This design was run with modified .lib files in place of the original ASAP7 PDK's. Gate delays, capacitances and power were changed (see the excerpt below), so these are not the results of the original ASAP7. The PDK's .lef, .gds and wire RC files are unchanged.

## config.mk

```make
export PLATFORM = asap7
export DESIGN_NAME = register_file_2r1w
export DESIGN_NICKNAME = d
export VERILOG_FILES = /design/src/rtl/register_file_2r1w.sv
export SDC_FILE = /design/constraint.sdc
export NUM_CORES = 2
export LEC_CHECK = 0
export BUFFER_PORTS_ARGS = -buffer_cell BUFx2_ASAP7_75t_R
export CORE_ASPECT_RATIO = 2
export CORE_MARGIN = 1
export CORE_UTILIZATION = 55
export CORNER = TC
export DETAILED_ROUTE_END_ITERATION = 8
export GPL_ROUTABILITY_DRIVEN = 0
export PLACE_DENSITY = 0.86
export REMOVE_ABC_BUFFERS = 1
export SLEW_MARGIN = 20
export SYNTH_ARGS = -nofsm -noshare
export SYNTH_HDL_FRONTEND = slang
export SYNTH_SLANG_ARGS = --single-unit
export TC_NLDM_LIB_FILES = /design/modified/asap7sc7p5t_AO_RVT_TT_nldm_211120.lib /design/modified/asap7sc7p5t_INVBUF_RVT_TT_nldm_220122.lib /design/modified/asap7sc7p5t_OA_RVT_TT_nldm_211120.lib /design/modified/asap7sc7p5t_SIMPLE_RVT_TT_nldm_211120.lib /design/modified/asap7sc7p5t_SEQ_RVT_TT_nldm_220123.lib
```

## constraint.sdc

```tcl
# times in ps, capacitances in fF
create_clock -name clk -period 232 [get_ports clk]
set_input_delay 0 -clock clk [delete_from_list [all_inputs] [get_ports clk]]
set_output_delay 0 -clock clk [all_outputs]
set_load 5 [all_outputs]
```

## src/rtl/register_file_2r1w.sv

```systemverilog
// ---------------------------------------------------------------------------
// register_file_2r1w
//
// Purpose:
//   General-purpose register file for the processor datapath. It has
//   2**ADDR_WIDTH entries of DATA_WIDTH bits, two registered read ports and
//   one write port. R0 is hardwired to zero.
//
// Optional feature:
//   REGFILE_WRITE_BYPASS_EN - when defined, a read and a write on the same
//   edge to the same non-zero address forward write_data to that read port.
//   When undefined, the read returns the old register contents.
//
// Ports:
//   clk           in   system clock, rising edge active
//   rst           in   asynchronous active-low reset (0 = clear everything)
//   read_or_write in   [1] read enable, [0] write enable
//   read_addr_1   in   register index for read port 1
//   read_addr_2   in   register index for read port 2
//   write_addr    in   register index for the write port
//   write_data    in   data to write
//   read_data_1   out  registered read result, port 1
//   read_data_2   out  registered read result, port 2
// ---------------------------------------------------------------------------
module register_file_2r1w #(
    parameter int DATA_WIDTH = 32,
    parameter int ADDR_WIDTH = 5
) (
    input  logic                  clk,
    input  logic                  rst,
    input  logic [1:0]            read_or_write,
    input  logic [ADDR_WIDTH-1:0] read_addr_1,
    input  logic [ADDR_WIDTH-1:0] read_addr_2,
    input  logic [ADDR_WIDTH-1:0] write_addr,
    input  logic [DATA_WIDTH-1:0] write_data,
    output logic [DATA_WIDTH-1:0] read_data_1,
    output logic [DATA_WIDTH-1:0] read_data_2
);

    localparam int NUM_REGS = 2 ** ADDR_WIDTH;

    logic [DATA_WIDTH-1:0] regs [NUM_REGS];

    logic                  read_en;
    logic                  write_en;
    logic                  write_hits_reg;
    logic [DATA_WIDTH-1:0] next_read_1;
    logic [DATA_WIDTH-1:0] next_read_2;

    assign read_en        = read_or_write[1];
    assign write_en       = read_or_write[0];
    // Writes to R0 are dropped so the entry stays zero forever.
    assign write_hits_reg = write_en && (write_addr != '0);

    // Value a read port will capture on the coming edge. Address 0 is
    // forced to zero explicitly rather than relying on the R0 storage.
    function automatic logic [DATA_WIDTH-1:0] lookup(
        input logic [ADDR_WIDTH-1:0] addr
    );
        logic [DATA_WIDTH-1:0] value;
        value = '0;
        if (addr != '0) begin
            value = regs[addr];
`ifdef REGFILE_WRITE_BYPASS_EN
            // Forward the in-flight write so the reader sees the new value.
            if (write_hits_reg && (addr == write_addr)) begin
                value = write_data;
            end
`endif
        end
        return value;
    endfunction

    always_comb begin
        next_read_1 = '0;
        next_read_2 = '0;
        if (read_en) begin
            next_read_1 = lookup(read_addr_1);
            next_read_2 = lookup(read_addr_2);
        end
    end

    // Register array storage; cleared asynchronously on reset.
    always_ff @(posedge clk or negedge rst) begin
        if (!rst) begin
            for (int i = 0; i < NUM_REGS; i++) begin
                regs[i] <= '0;
            end
        end else if (write_hits_reg) begin
            regs[write_addr] <= write_data;
        end
    end

    // Registered read outputs; a disabled read drives zeros.
    always_ff @(posedge clk or negedge rst) begin
        if (!rst) begin
            read_data_1 <= '0;
            read_data_2 <= '0;
        end else begin
            read_data_1 <= next_read_1;
            read_data_2 <= next_read_2;
        end
    end

endmodule

```

## asap7_excerpts/config.mk

```make
# Excerpt of asap7/config.mk
# A value set with ?= is a default, which the design's own settings replace.
export DONT_USE_CELLS          = *x1p*_ASAP7* *xp*_ASAP7*
export DONT_USE_CELLS          += SDF* ICG*
export PLACE_DENSITY ?= 0.60
export MIN_ROUTING_LAYER       ?= M2
export MIN_CLK_ROUTING_LAYER   ?= M4
export MAX_ROUTING_LAYER       ?= M7
```

## asap7_excerpts/tech.lef

```lef
# Excerpt of asap7/lef/asap7_tech_1x_201209.lef
LAYER M2
  TYPE ROUTING ;
  DIRECTION HORIZONTAL ;
  WIDTH 0.018 ;
  PITCH 0.045 0.036 ;
END M2
LAYER M3
  TYPE ROUTING ;
  DIRECTION VERTICAL ;
  PITCH 0.036 ;
  WIDTH 0.018 ;
END M3
LAYER M4
  TYPE ROUTING ;
  DIRECTION HORIZONTAL ;
  PITCH 0.048 ;
  WIDTH 0.024 ;
END M4
LAYER M5
  TYPE ROUTING ;
  DIRECTION VERTICAL ;
  PITCH 0.048 ;
  WIDTH 0.024 ;
END M5
LAYER M6
  TYPE ROUTING ;
  DIRECTION HORIZONTAL ;
  PITCH 0.064 ;
  WIDTH 0.032 ;
END M6
LAYER M7
  TYPE ROUTING ;
  DIRECTION VERTICAL ;
  PITCH 0.064 ;
  WIDTH 0.032 ;
  TYPE ROUTING ;
  DIRECTION VERTICAL ;
END M7
# Excerpt of asap7/lef/asap7sc7p5t_28_R_1x_220121a.lef
SITE asap7sc7p5t
  CLASS CORE ;
  SIZE 0.054 BY 0.270 ;
END asap7sc7p5t
```

## asap7_excerpts/setRC.tcl

```tcl
# Excerpt of asap7/setRC.tcl
# kohm/um and fF/um, for estimates until the routed wires are extracted.
set_layer_rc -layer M2 -resistance 4.62311E-02 -capacitance 1.84542E-01
set_layer_rc -layer M3 -resistance 3.63251E-02 -capacitance 1.53955E-01
set_layer_rc -layer M4 -resistance 2.03083E-02 -capacitance 1.89434E-01
set_layer_rc -layer M5 -resistance 1.93005E-02 -capacitance 1.71593E-01
set_layer_rc -layer M6 -resistance 1.18619E-02 -capacitance 1.76146E-01
set_layer_rc -layer M7 -resistance 1.25311E-02 -capacitance 1.47030E-01
set_wire_rc -signal -resistance 3.23151E-02 -capacitance 1.73323E-01
set_wire_rc -clock -resistance 5.13971E-02 -capacitance 1.44549E-01
```

## asap7_excerpts/modified/cells.lib

```liberty
/* modified .lib (not the original values) */
/* An excerpt, not the whole library; the values are the modified ones that the flow read. It holds,
   for a selection of cell families, the type with the most instances after synthesis. It also
   covers part of the worst setup path after layout. Delay tables are given for some arcs of that
   path, cut to the rows and columns near its slews and loads. The other tables are samples, cut to
   their first index points. Units and nominal conditions, the same in each file, are given once.
   Everything else is left out. */
/* /design/modified/asap7sc7p5t_AO_RVT_TT_nldm_211120.lib (modified) */
library (asap7sc7p5t_AO_RVT_TT_nldm_211120) {
  delay_model : table_lookup;
  capacitive_load_unit (1,ff);
  leakage_power_unit : "1pW";
  time_unit : "1ps";
  voltage_unit : "1V";
  input_threshold_pct_fall : 50;
  input_threshold_pct_rise : 50;
  nom_voltage : 0.7;
  output_threshold_pct_fall : 50;
  output_threshold_pct_rise : 50;
  slew_lower_threshold_pct_fall : 10;
  slew_lower_threshold_pct_rise : 10;
  slew_upper_threshold_pct_fall : 90;
  slew_upper_threshold_pct_rise : 90;
  lu_table_template (delay_template_7x7_x1) {
    variable_1 : input_net_transition;
    variable_2 : total_output_net_capacitance;
  }
  power_lut_template (power_template_7x7_x1) {
    variable_1 : input_transition_time;
    variable_2 : total_output_net_capacitance;
  }
  cell (AO21x1_ASAP7_75t_R) {
    area : 0.08748;
    leakage_power () {
      value : 97.0664;
    }
    pin (Y) {
      direction : output;
      function : "(A1 * A2) + (B)";
      max_capacitance : 46.08;
      timing () {
        related_pin : "A1";
        timing_sense : positive_unate;
        timing_type : combinational;
        cell_rise (delay_template_7x7_x1) {
          index_1 ("5, 10, 20");
          index_2 ("0.72, 1.44");
          values ( \
            "12.7897, 15.2999", \
            "13.6395, 16.1486", \
            "15.2005, 17.7123" \
          );
        }
      }
      internal_power () {
        related_pin : "B";
        when : "(!A1 * !A2)";
        rise_power (power_template_7x7_x1) {
          index_1 ("5, 10, 20");
          index_2 ("0.72, 1.44, 2.88");
          values ( \
            "0.093997, 0.0977672, 0.100854", \
            "0.0901282, 0.0936854, 0.0968855", \
            "0.0863375, 0.0893355, 0.0933739" \
          );
        }
      }
    }
    pin (A1) {
      direction : input;
      capacitance : 0.639429;
      rise_capacitance : 0.639429;
      fall_capacitance : 0.629601;
    }
    pin (A2) {
      direction : input;
      capacitance : 0.655523;
      rise_capacitance : 0.655523;
      fall_capacitance : 0.655051;
    }
    pin (B) {
      direction : input;
      capacitance : 0.656348;
      rise_capacitance : 0.649186;
      fall_capacitance : 0.656348;
    }
  }
}
/* /design/modified/asap7sc7p5t_INVBUF_RVT_TT_nldm_220122.lib (modified) */
library (asap7sc7p5t_INVBUF_RVT_TT_nldm_211120) {
  lu_table_template (delay_template_7x7_x1) {
    variable_1 : input_net_transition;
    variable_2 : total_output_net_capacitance;
  }
  cell (BUFx2_ASAP7_75t_R) {
    area : 0.0729;
    leakage_power () {
      value : 98.2267;
    }
    pin (Y) {
      direction : output;
      function : "A";
      max_capacitance : 92.16;
    }
    pin (A) {
      direction : input;
      capacitance : 0.560993;
      rise_capacitance : 0.560993;
      fall_capacitance : 0.560941;
    }
  }
  cell (BUFx3_ASAP7_75t_R) {
    area : 0.08748;
    pin (Y) {
      direction : output;
      function : "A";
      max_capacitance : 92.16;
      timing () {
        related_pin : "A";
        timing_sense : positive_unate;
        timing_type : combinational;
        cell_rise (delay_template_7x7_x1) {
          index_1 ("10, 20, 40, 80");
          index_2 ("2.88, 5.76");
          values ( \
            "24.7689, 30.1267", \
            "28.9187, 34.2405", \
            "35.6476, 41.0585", \
            "44.7778, 50.2388" \
          );
        }
      }
    }
    pin (A) {
      direction : input;
      capacitance : 0.661069;
      rise_capacitance : 0.661069;
      fall_capacitance : 0.661044;
    }
  }
  cell (INVx1_ASAP7_75t_R) {
    area : 0.04374;
    leakage_power () {
      value : 40.927;
    }
    pin (Y) {
      direction : output;
      function : "!A";
      max_capacitance : 46.08;
      timing () {
        related_pin : "A";
        timing_sense : negative_unate;
        timing_type : combinational;
        cell_rise (delay_template_7x7_x1) {
          index_1 ("40, 80");
          index_2 ("0.72, 1.44, 2.88");
          values ( \
            "19.6124, 25.8732, 35.2951", \
            "26.3547, 35.1541, 48.4259" \
          );
        }
      }
    }
    pin (A) {
      direction : input;
      capacitance : 0.51454;
      rise_capacitance : 0.51454;
      fall_capacitance : 0.514307;
    }
  }
}
/* /design/modified/asap7sc7p5t_OA_RVT_TT_nldm_211120.lib (modified) */
library (asap7sc7p5t_OA_RVT_TT_nldm_211120) {
  lu_table_template (delay_template_7x7_x1) {
    variable_1 : input_net_transition;
    variable_2 : total_output_net_capacitance;
  }
  cell (OA211x2_ASAP7_75t_R) {
    area : 0.11664;
    leakage_power () {
      value : 85.5608;
    }
    pin (Y) {
      direction : output;
      function : "(A1 * B * C) + (A2 * B * C)";
      max_capacitance : 92.16;
      timing () {
        related_pin : "A1";
        timing_sense : positive_unate;
        timing_type : combinational;
        cell_rise (delay_template_7x7_x1) {
          index_1 ("5, 10, 20");
          index_2 ("1.44, 2.88");
          values ( \
            "25.5282, 29.5909", \
            "26.8955, 30.9633", \
            "29.8989, 33.952" \
          );
        }
      }
    }
    pin (A1) {
      direction : input;
      capacitance : 0.405116;
      rise_capacitance : 0.400992;
      fall_capacitance : 0.405116;
    }
    pin (A2) {
      direction : input;
      capacitance : 0.429034;
      rise_capacitance : 0.42882;
      fall_capacitance : 0.429034;
    }
    pin (B) {
      direction : input;
      capacitance : 0.326864;
      rise_capacitance : 0.326864;
      fall_capacitance : 0.321666;
    }
    pin (C) {
      direction : input;
      capacitance : 0.335697;
      rise_capacitance : 0.335697;
      fall_capacitance : 0.32856;
    }
  }
}
/* /design/modified/asap7sc7p5t_SIMPLE_RVT_TT_nldm_211120.lib (modified) */
library (asap7sc7p5t_SIMPLE_RVT_TT_nldm_211120) {
  lu_table_template (delay_template_7x7_x1) {
    variable_1 : input_net_transition;
    variable_2 : total_output_net_capacitance;
  }
  power_lut_template (power_template_7x7_x1) {
    variable_1 : input_transition_time;
    variable_2 : total_output_net_capacitance;
  }
  cell (AND3x1_ASAP7_75t_R) {
    area : 0.08748;
    leakage_power () {
      value : 72.5472;
    }
    pin (Y) {
      direction : output;
      function : "(A * B * C)";
      max_capacitance : 46.08;
      timing () {
        related_pin : "A";
        timing_sense : positive_unate;
        timing_type : combinational;
        cell_rise (delay_template_7x7_x1) {
          index_1 ("5, 10, 20");
          index_2 ("0.72, 1.44, 2.88");
          values ( \
            "19.2748, 22.6033, 28.2957", \
            "20.4151, 23.7853, 29.4122", \
            "22.9373, 26.2105, 31.893" \
          );
        }
      }
    }
    pin (A) {
      direction : input;
      capacitance : 0.542575;
      rise_capacitance : 0.541974;
      fall_capacitance : 0.542575;
    }
    pin (B) {
      direction : input;
      capacitance : 0.508774;
      rise_capacitance : 0.508774;
      fall_capacitance : 0.497813;
    }
    pin (C) {
      direction : input;
      capacitance : 0.508107;
      rise_capacitance : 0.508107;
      fall_capacitance : 0.496135;
    }
  }
  cell (NAND2x1_ASAP7_75t_R) {
    area : 0.08748;
    leakage_power () {
      value : 98.5343;
    }
    pin (Y) {
      direction : output;
      function : "(!A) + (!B)";
      max_capacitance : 46.08;
      timing () {
        related_pin : "A";
        timing_sense : negative_unate;
        timing_type : combinational;
        cell_rise (delay_template_7x7_x1) {
          index_1 ("5, 10");
          index_2 ("0.72, 1.44");
          values ( \
            "12.1412, 15.6093", \
            "14.1482, 17.7302" \
          );
        }
      }
    }
    pin (A) {
      direction : input;
      capacitance : 0.802048;
      rise_capacitance : 0.802048;
      fall_capacitance : 0.772717;
    }
    pin (B) {
      direction : input;
      capacitance : 0.802168;
      rise_capacitance : 0.800963;
      fall_capacitance : 0.802168;
    }
  }
  cell (NOR2x1_ASAP7_75t_R) {
    area : 0.08748;
    leakage_power () {
      value : 94.3722;
    }
    pin (Y) {
      direction : output;
      function : "(!A * !B)";
      max_capacitance : 46.08;
      timing () {
        related_pin : "A";
        timing_sense : negative_unate;
        timing_type : combinational;
        cell_rise (delay_template_7x7_x1) {
          index_1 ("5, 10");
          index_2 ("0.72, 1.44, 2.88");
          values ( \
            "7.31197, 9.52236, 13.8769", \
            "8.49657, 10.7244, 15.1015" \
          );
        }
      }
      internal_power () {
        related_pin : "B";
        rise_power (power_template_7x7_x1) {
          index_1 ("5, 10, 20");
          index_2 ("0.72, 1.44, 2.88");
          values ( \
            "0.159657, 0.162786, 0.165034", \
            "0.154595, 0.15941, 0.160745", \
            "0.151119, 0.153685, 0.156535" \
          );
        }
      }
    }
    pin (A) {
      direction : input;
      capacitance : 0.811102;
      rise_capacitance : 0.780632;
      fall_capacitance : 0.811102;
    }
    pin (B) {
      direction : input;
      capacitance : 0.823916;
      rise_capacitance : 0.823916;
      fall_capacitance : 0.821915;
    }
  }
  cell (OR4x1_ASAP7_75t_R) {
    area : 0.10206;
    leakage_power () {
      value : 84.3856;
    }
    pin (Y) {
      direction : output;
      function : "(A) + (B) + (C) + (D)";
      max_capacitance : 46.08;
      timing () {
        related_pin : "A";
        timing_sense : positive_unate;
        timing_type : combinational;
        cell_rise (delay_template_7x7_x1) {
          index_1 ("5, 10, 20");
          index_2 ("0.72, 1.44");
          values ( \
            "12.0119, 14.7404", \
            "13.5203, 16.2359", \
            "16.1146, 18.8318" \
          );
        }
      }
    }
    pin (A) {
      direction : input;
      capacitance : 0.494825;
      rise_capacitance : 0.494825;
      fall_capacitance : 0.491773;
    }
    pin (B) {
      direction : input;
      capacitance : 0.45804;
      rise_capacitance : 0.449091;
      fall_capacitance : 0.45804;
    }
    pin (C) {
      direction : input;
      capacitance : 0.454655;
      rise_capacitance : 0.445734;
      fall_capacitance : 0.454655;
    }
    pin (D) {
      direction : input;
      capacitance : 0.470803;
      rise_capacitance : 0.460477;
      fall_capacitance : 0.470803;
    }
  }
  cell (TIEHIx1_ASAP7_75t_R) {
    area : 0.04374;
    leakage_power () {
      value : 1.00836;
    }
    pin (H) {
      direction : output;
      function : "1";
    }
  }
}
/* /design/modified/asap7sc7p5t_SEQ_RVT_TT_nldm_220123.lib (modified) */
library (asap7sc7p5t_SEQ_RVT_TT_nldm_220123) {
  lu_table_template (delay_template_7x7) {
    variable_1 : input_net_transition;
    variable_2 : total_output_net_capacitance;
  }
  power_lut_template (passive_power_template_7x1) {
    variable_1 : input_transition_time;
  }
  cell (DFFASRHQNx1_ASAP7_75t_R) {
    area : 0.37908;
    leakage_power () {
      value : 227.958;
    }
    pin (QN) {
      direction : output;
      function : "IQN";
      max_capacitance : 46.08;
      timing () {
        related_pin : "CLK";
        timing_sense : non_unate;
        timing_type : rising_edge;
        cell_fall (delay_template_7x7) {
          index_1 ("20, 40");
          index_2 ("2.88, 5.76");
          values ( \
            "91.8289, 108.887", \
            "99.0269, 116.09" \
          );
        }
      }
    }
    pin (CLK) {
      direction : input;
      capacitance : 0.472157;
      rise_capacitance : 0.472157;
      fall_capacitance : 0.470318;
      internal_power () {
        when : "(!D * !RESETN * !SETN * !QN)";
        rise_power (passive_power_template_7x1) {
          index_1 ("5, 10, 20");
          values ( \
            "0.20026, 0.198081, 0.194421" \
          );
        }
      }
    }
    pin (D) {
      direction : input;
      capacitance : 0.572913;
      rise_capacitance : 0.572913;
      fall_capacitance : 0.56993;
    }
    pin (RESETN) {
      direction : input;
      capacitance : 0.754586;
      rise_capacitance : 0.754586;
      fall_capacitance : 0.75207;
    }
    pin (SETN) {
      direction : input;
      capacitance : 1.10104;
      rise_capacitance : 1.09878;
      fall_capacitance : 1.10104;
    }
    ff (IQN,IQNN) {
      clear : "!SETN";
      clocked_on : "CLK";
      next_state : "!D";
      preset : "!RESETN";
    }
  }
}
```

# results with the modified .lib
# Word level (Yosys, flattened, before mapping)
# Cells that the tools add are included.
# Widths: inputs -> output; s select.
[word_totals] elab_cells=59 in_bits=51 output_inout_bits=64 register_bits=1088
[op_classes] reduce_logical=5 bitwise_logic=3 mux=13 magnitude_cmp=4
[ops] cell="$bwmux 1024" count=1
[ops] cell="$bmux 32 s5" count=2
[ops] cell="$mux 32" count=9
[ops] cell="$demux 32 s5" count=1
[ops] cell="$ge 6x6->1 const B" count=3
[ops] cell="$not 5->6" count=3
[ops] cell="$reduce_bool 5->1" count=3
[ops] cell="$lt 6x1->1 const B" count=1
[ops] cell="$logic_and 1x1->1" count=2

# Logic depth before layout (Yosys ltp)
[logic_depth] word_depth=6 depth_mapped=9 mapped_depth_nobuf=5

# Least setup slack after synthesis
# Ideal clock, no wire load.
[synth_timing] kind="register -> register" start="register regs[310] in the netlist's numbering" end="register read_data_1[22]" arrival_time_ps=235.3 stages_incl_launch_ff=7 setup_time_ps=10.4 path_slack_ps=-13.8 path_buffers=1 path_cell_list="DFFASRHQNx1 -> NAND2x1 -> OA211x2 -> OA21x2 -> OR4x1 -> OA211x2 -> BUFx3"
[synth_between] elab_chain_cells=5
[synth_lines] item="start: declaration" line="42" source="logic [DATA_WIDTH-1:0] regs [NUM_REGS];"
[synth_lines] item="start signal: indexed assignment" line="90" source="regs[write_addr] <= write_data;"
[synth_lines] item="$bmux 32 s5" line="63" source="value = regs[addr];"
[synth_lines] item="$mux 32 (not written as such) (2 in a row)" line="63"
[synth_lines] item="$mux 32" line="62" source="if (addr != '0) begin"
[synth_lines] item="$mux 32" line="77" source="if (read_en) begin"
[synth_lines] item="via next_read_1[22]" line="47" source="logic [DATA_WIDTH-1:0] next_read_1;"
[synth_lines] item="end signal: assignment" line="100" source="read_data_1 <= next_read_1;"
[synth_lines] item="end: declaration" line="36" source="output logic [DATA_WIDTH-1:0] read_data_1,"
# The timed path passes the listed nets, and every way through them passes these cells. The select of a mux whose other input is x is not followed.
# A chain may end at the register's enable or synchronous reset.

# Worst setup path in the final report
[layout_timing] start="register read_data_2[22]" end="output read_data_2[22]"
[layout_lines] item="start: declaration" line="37" source="output logic [DATA_WIDTH-1:0] read_data_2"
[layout_lines] item="start signal: assignment" line="101" source="read_data_2 <= next_read_2;"
# No word-level cell between the ends.

# Use of the excerpt's cells after synthesis
[synth_cell_usage] lib_cell="AO21x1" count=1258 area_um2=110.050
[synth_cell_usage] lib_cell="NOR2x1" count=1083 area_um2=94.741
[synth_cell_usage] lib_cell="DFFASRHQNx1" count=1056 area_um2=400.308
[synth_cell_usage] lib_cell="NAND2x1" count=755 area_um2=66.047
[synth_cell_usage] lib_cell="OA211x2" count=649 area_um2=75.699
[synth_cell_usage] lib_cell="BUFx2" count=631 area_um2=46.000
[synth_cell_usage] lib_cell="INVx1" count=606 area_um2=26.506
[synth_cell_usage] lib_cell="AND3x1" count=218 area_um2=19.071
[synth_cell_usage] lib_cell="BUFx3" count=78 area_um2=6.823
[synth_cell_usage] lib_cell="OR4x1" count=74 area_um2=7.552
[synth_cell_usage] lib_cell="TIEHIx1" count=1 area_um2=0.044
[synth_cell_usage] lib_cell="types not in the excerpt (11)" count=712 area_um2=85.774
[synth_cell_usage] lib_cell="all cells" count=7121 area_um2=938.617

# Slew, load and delay along the final worst setup path
# Extracted parasitics: loads include the wires, and delays are computed at the effective capacitance, not at the whole load.
[layout_launch] kind="register -> output" launch_clk_at_ps=125.5
[layout_arcs] lib_cell="DFFASRHQNx1" arc="CLK to QN" edges="rise to fall" wire_delay_in_ps=0.0 input_transition_ps=22.8 output_load_fF=3.55 arc_delay_ps=96.3 out_arrival_ps=221.8
[layout_arcs] lib_cell="INVx1" arc="A to Y" edges="fall to rise" wire_delay_in_ps=1.4 input_transition_ps=56.1 output_load_fF=0.74 arc_delay_ps=22.5 out_arrival_ps=245.7
[layout_arcs] lib_cell="BUFx3" arc="A to Y" edges="rise to rise" wire_delay_in_ps=0.1 input_transition_ps=25.1 output_load_fF=5.12 arc_delay_ps=34.6 out_arrival_ps=280.4
[layout_path_end] arrival_time_ps=280.8 required_ps=232.0 path_slack_ps=-48.8

# results with the modified .lib
==> out/metrics.yaml <==
run_status:
  outcome: "finished with violations"
  violations: "negative setup slack"
clock_network:
  cts_buffers: 51
  h-tree-depth: 2
  cts_sinks: 1056
  clk_latency_ps: 126
  root_buffer: "BUFx16f"
  path_clk_slew_ps: 23
  tritoncts: "done"
  clk_path_buf_depth: 3
sta:
  fin_crit_sh_pct: 121
  hold_viol: 0
  setup_viol: 108
  setup_slack_ps: -48.8
  finalCriticalPeriod_ps: 281
  max-slew-margin-rel_pct: 29.2
  rsz0062_at_grt: "true"
  clock.fmax_ghz: 3.56
  fin_skew_ps: 13.4
  worst_pin_slew_ps: 227
  fin_setup_tns_ps: -2017
  slew_violations: 0
  whs_ps: 13.5
critical_path:
  critical_path.top_delay_family: "flip-flops"
  reg2reg_to: "read_data_2[5]$_DFF_PN0_"
  critPathMaxStageDelay_ps: 96
  crit_buf_inv: 2
  path_max_fanout: 1
  endpoint_kind: "primary output"
  worstPathCellList: "INVx1, BUFx3"
  critical_path.slowest_cell: "DFFASRHQNx1"
  required_ps: 232
  worstSetupPathType: "reg2out"
  ff2ff_path_depth: 5
  arrival_ps: 281
  critPathLaunchType: "register"
  regToRegStartpoint: "regs[901]$_DFFE_PN0P_"
  ff2ff_setup_slack_ps: -15
synthesis:
  yosysUniqueCellTypes: 22
  synth-seq-area-share_pct: 42.6
  syn_area_per_cell_um2: 0.132
  synth_area_um2: 939
  yosys.area.top_type: "DFFASRHQNx1"
  synthCells: 7121
  synth-seq-cells: 1056
  synthTopCellsByArea: "DFFASRHQNx1 43%, AO21x1 12%, NOR2x1 10%"
  synth_top_cell_area_share_pct: 42.6
  yosysWarnings: 1
placed_design:
  dpl_cell_area_mm2: 0.00103
  place_hpwl_um: 18200
  place_ws_ps: -62.0
  io_buffer_count: 114
  dp.cells: 8716
floorplan:
  start_util_pct: 55.2
  ioPinCount: 115
  coreArea_mm2: 0.00170
  fp.dieW_um: 31.2
  die_area_mm2: 0.00189
  row_count: 216
  die_h_um: 60.4
pwr:
  p_leak_nw: 583
  p_per_area_mw_per_mm2: 13900
  finalPower_mw: 15.0
  peakVddDrop_v: 0.00892
drt:
  wl_m4_um: 5370
  post-route-drc-count: 0
  m2_length_um: 6780
  vias: 75500
  drtIter0Drc: 2971
  routed_via_density: 8.30
  first_pass_iters: 5
  wirelength_um: 26900
  m3_length_um: 13500
  postRouteAntennaNets: 0
  drt-wirelength-per-cell_um: 2.95
global_routing:
  grt_util_all_layers_pct: 16.4
  grt_max_degree: 101
  grt_pass1_vias: 64800
  grt-ovfl-total: 0
  grt_pass1_wl_um: 38600
final_layout:
  num-nets-final: 8564
  area_delta_synth_final_pct: 15.2
  utilization_pct: 63.6
  layout.cells.non_filler: 9089
  antenna_cells: 0
  stdcell_area_mm2: 0.00108
  drive_above_1_share_pct: 25.7
hold_path:
  min_path_cells: 6
  min_to: "read_data_2[24]$_DFF_PN0_"
  min_path_type: "in2reg"
  hold_start: "read_addr_2[4]"
run:
  drv_cap: 0
## where the power goes
| group | total [mW] | switching, mW | internal, mW |
|---|---|---|---|
| clock | 3.88 | 1.95 | 1.93 |
| combinational | 5.22 | 2.56 | 2.65 |
| sequential | 5.89 | 1.06 | 4.83 |
## flip-flops by register name (all words and copies together) (netlist names)
signal and cells:
regs 992, read_data_2 32, read_data_1 32
## worst max path at each step
stage / startpoint / end / slack, ps / cells past startpoint
global placement: read_addr_1[1] / read_data_1[19]$_DFF_PN0_ / -63 / 8
detailed placement: read_addr_1[1] / read_data_1[4]$_DFF_PN0_ / -62 / 9
floorplan: write_addr[2] / regs[640]$_DFFE_PN0P_ / -153 / 4
global route: read_data_1[31]$_DFF_PN0_ / read_data_1[31] / -57 / 2
CTS: read_data_1[22]$_DFF_PN0_ / read_data_1[22] / -60 / 2
finish: read_data_2[22]$_DFF_PN0_ / read_data_2[22] / -49 / 2
## placed cells by master (no fill, tap or decap), types with 48 or more instances in the layout
cell | netlist | layout
INVx1 | 606 | 603
BUFx2 | 631 | 242
DFFASRHQNx1 | 1056 | 1056
NAND2x1 | 755 | 755
BUFx3 | 78 | 447
AO21x1 | 1258 | 1258
OA31x2 | 56 | 56
AND2x2 | 48 | 48
AND3x1 | 218 | 218
OR3x1 | 56 | 56
AO221x1 | 183 | 183
NOR2x1 | 1083 | 1083
OA21x2 | 353 | 353
BUFx6f | 4 | 281
TIEHIx1 | 1 | 1056
BUFx24 | 0 | 69
OA211x2 | 649 | 649
OR4x1 | 74 | 74
## cells in the mapped netlist, drive strengths merged
| cell type | count |
|---|---|
| DFFASRHQN | 1056 |
| OR2 | 2 |
| AND3 | 218 |
| AND4 | 7 |
| BUF | 714 |
| NOR2 | 1083 |
| OR3 | 56 |
| TIEHI | 1 |
| OA211 | 649 |
| INV | 608 |
| AND2 | 48 |
| NAND2 | 755 |
| OA21 | 353 |
| OA31 | 56 |
| AO221 | 183 |
| OR4 | 74 |
| AO21 | 1258 |
## logic make-up after synthesis
family | count (synthesis) | synth area share (%)
buf+inv | 1322 | 8.54
other cells | 1 | 0.00466
simple gates | 2243 | 21.0
compound gates | 2499 | 27.8
flops | 1056 | 42.6
## what timing repair did
item                                    4_1_cts  5_1_grt
endpoints found under the setup margin      118      287
pin swaps                                   103       72
endpoints found under the hold margin      2112        4
hold buffers                                197        1
resized for setup                            70        2
setup buffers                                36       51
cloned                                        0        0
## routing by layer
metal | track usage, % | up-vias | part of all wire [%]
M1 | - | 25800 | -
M2 | 36.6 | 40100 | 25
M3 | 35.0 | 8580 | 50
M4 | 4.87 | 884 | 20
M5 | 3.99 | 57 | 4.2
M6 | 0.0956 | 6 | 0.30
M7 | 0.0144 | - | 0.030
## cell type report
class                           instances  area [um^2]
Inverter                              608         26.9
Multi-Input combinational cell       4742          458
Sequential cell                      1056          400
Timing Repair Buffer                  998          109
Tap cell                              541         15.8
Tie cell                             1056         46.2
Clock buffer                           51         21.7
Fill cell                            7771          619
Clock inverter                         37         3.82
## worst reg2reg max path: cells and delay by family (launching register included)
family | cells | stage delay (ps)
and+or+nand+nor | 2 | 48
AOI/OAI and AO/OA | 3 | 75
DFF | 1 | 93
Note: power is estimated with default switching activity, not from simulation.
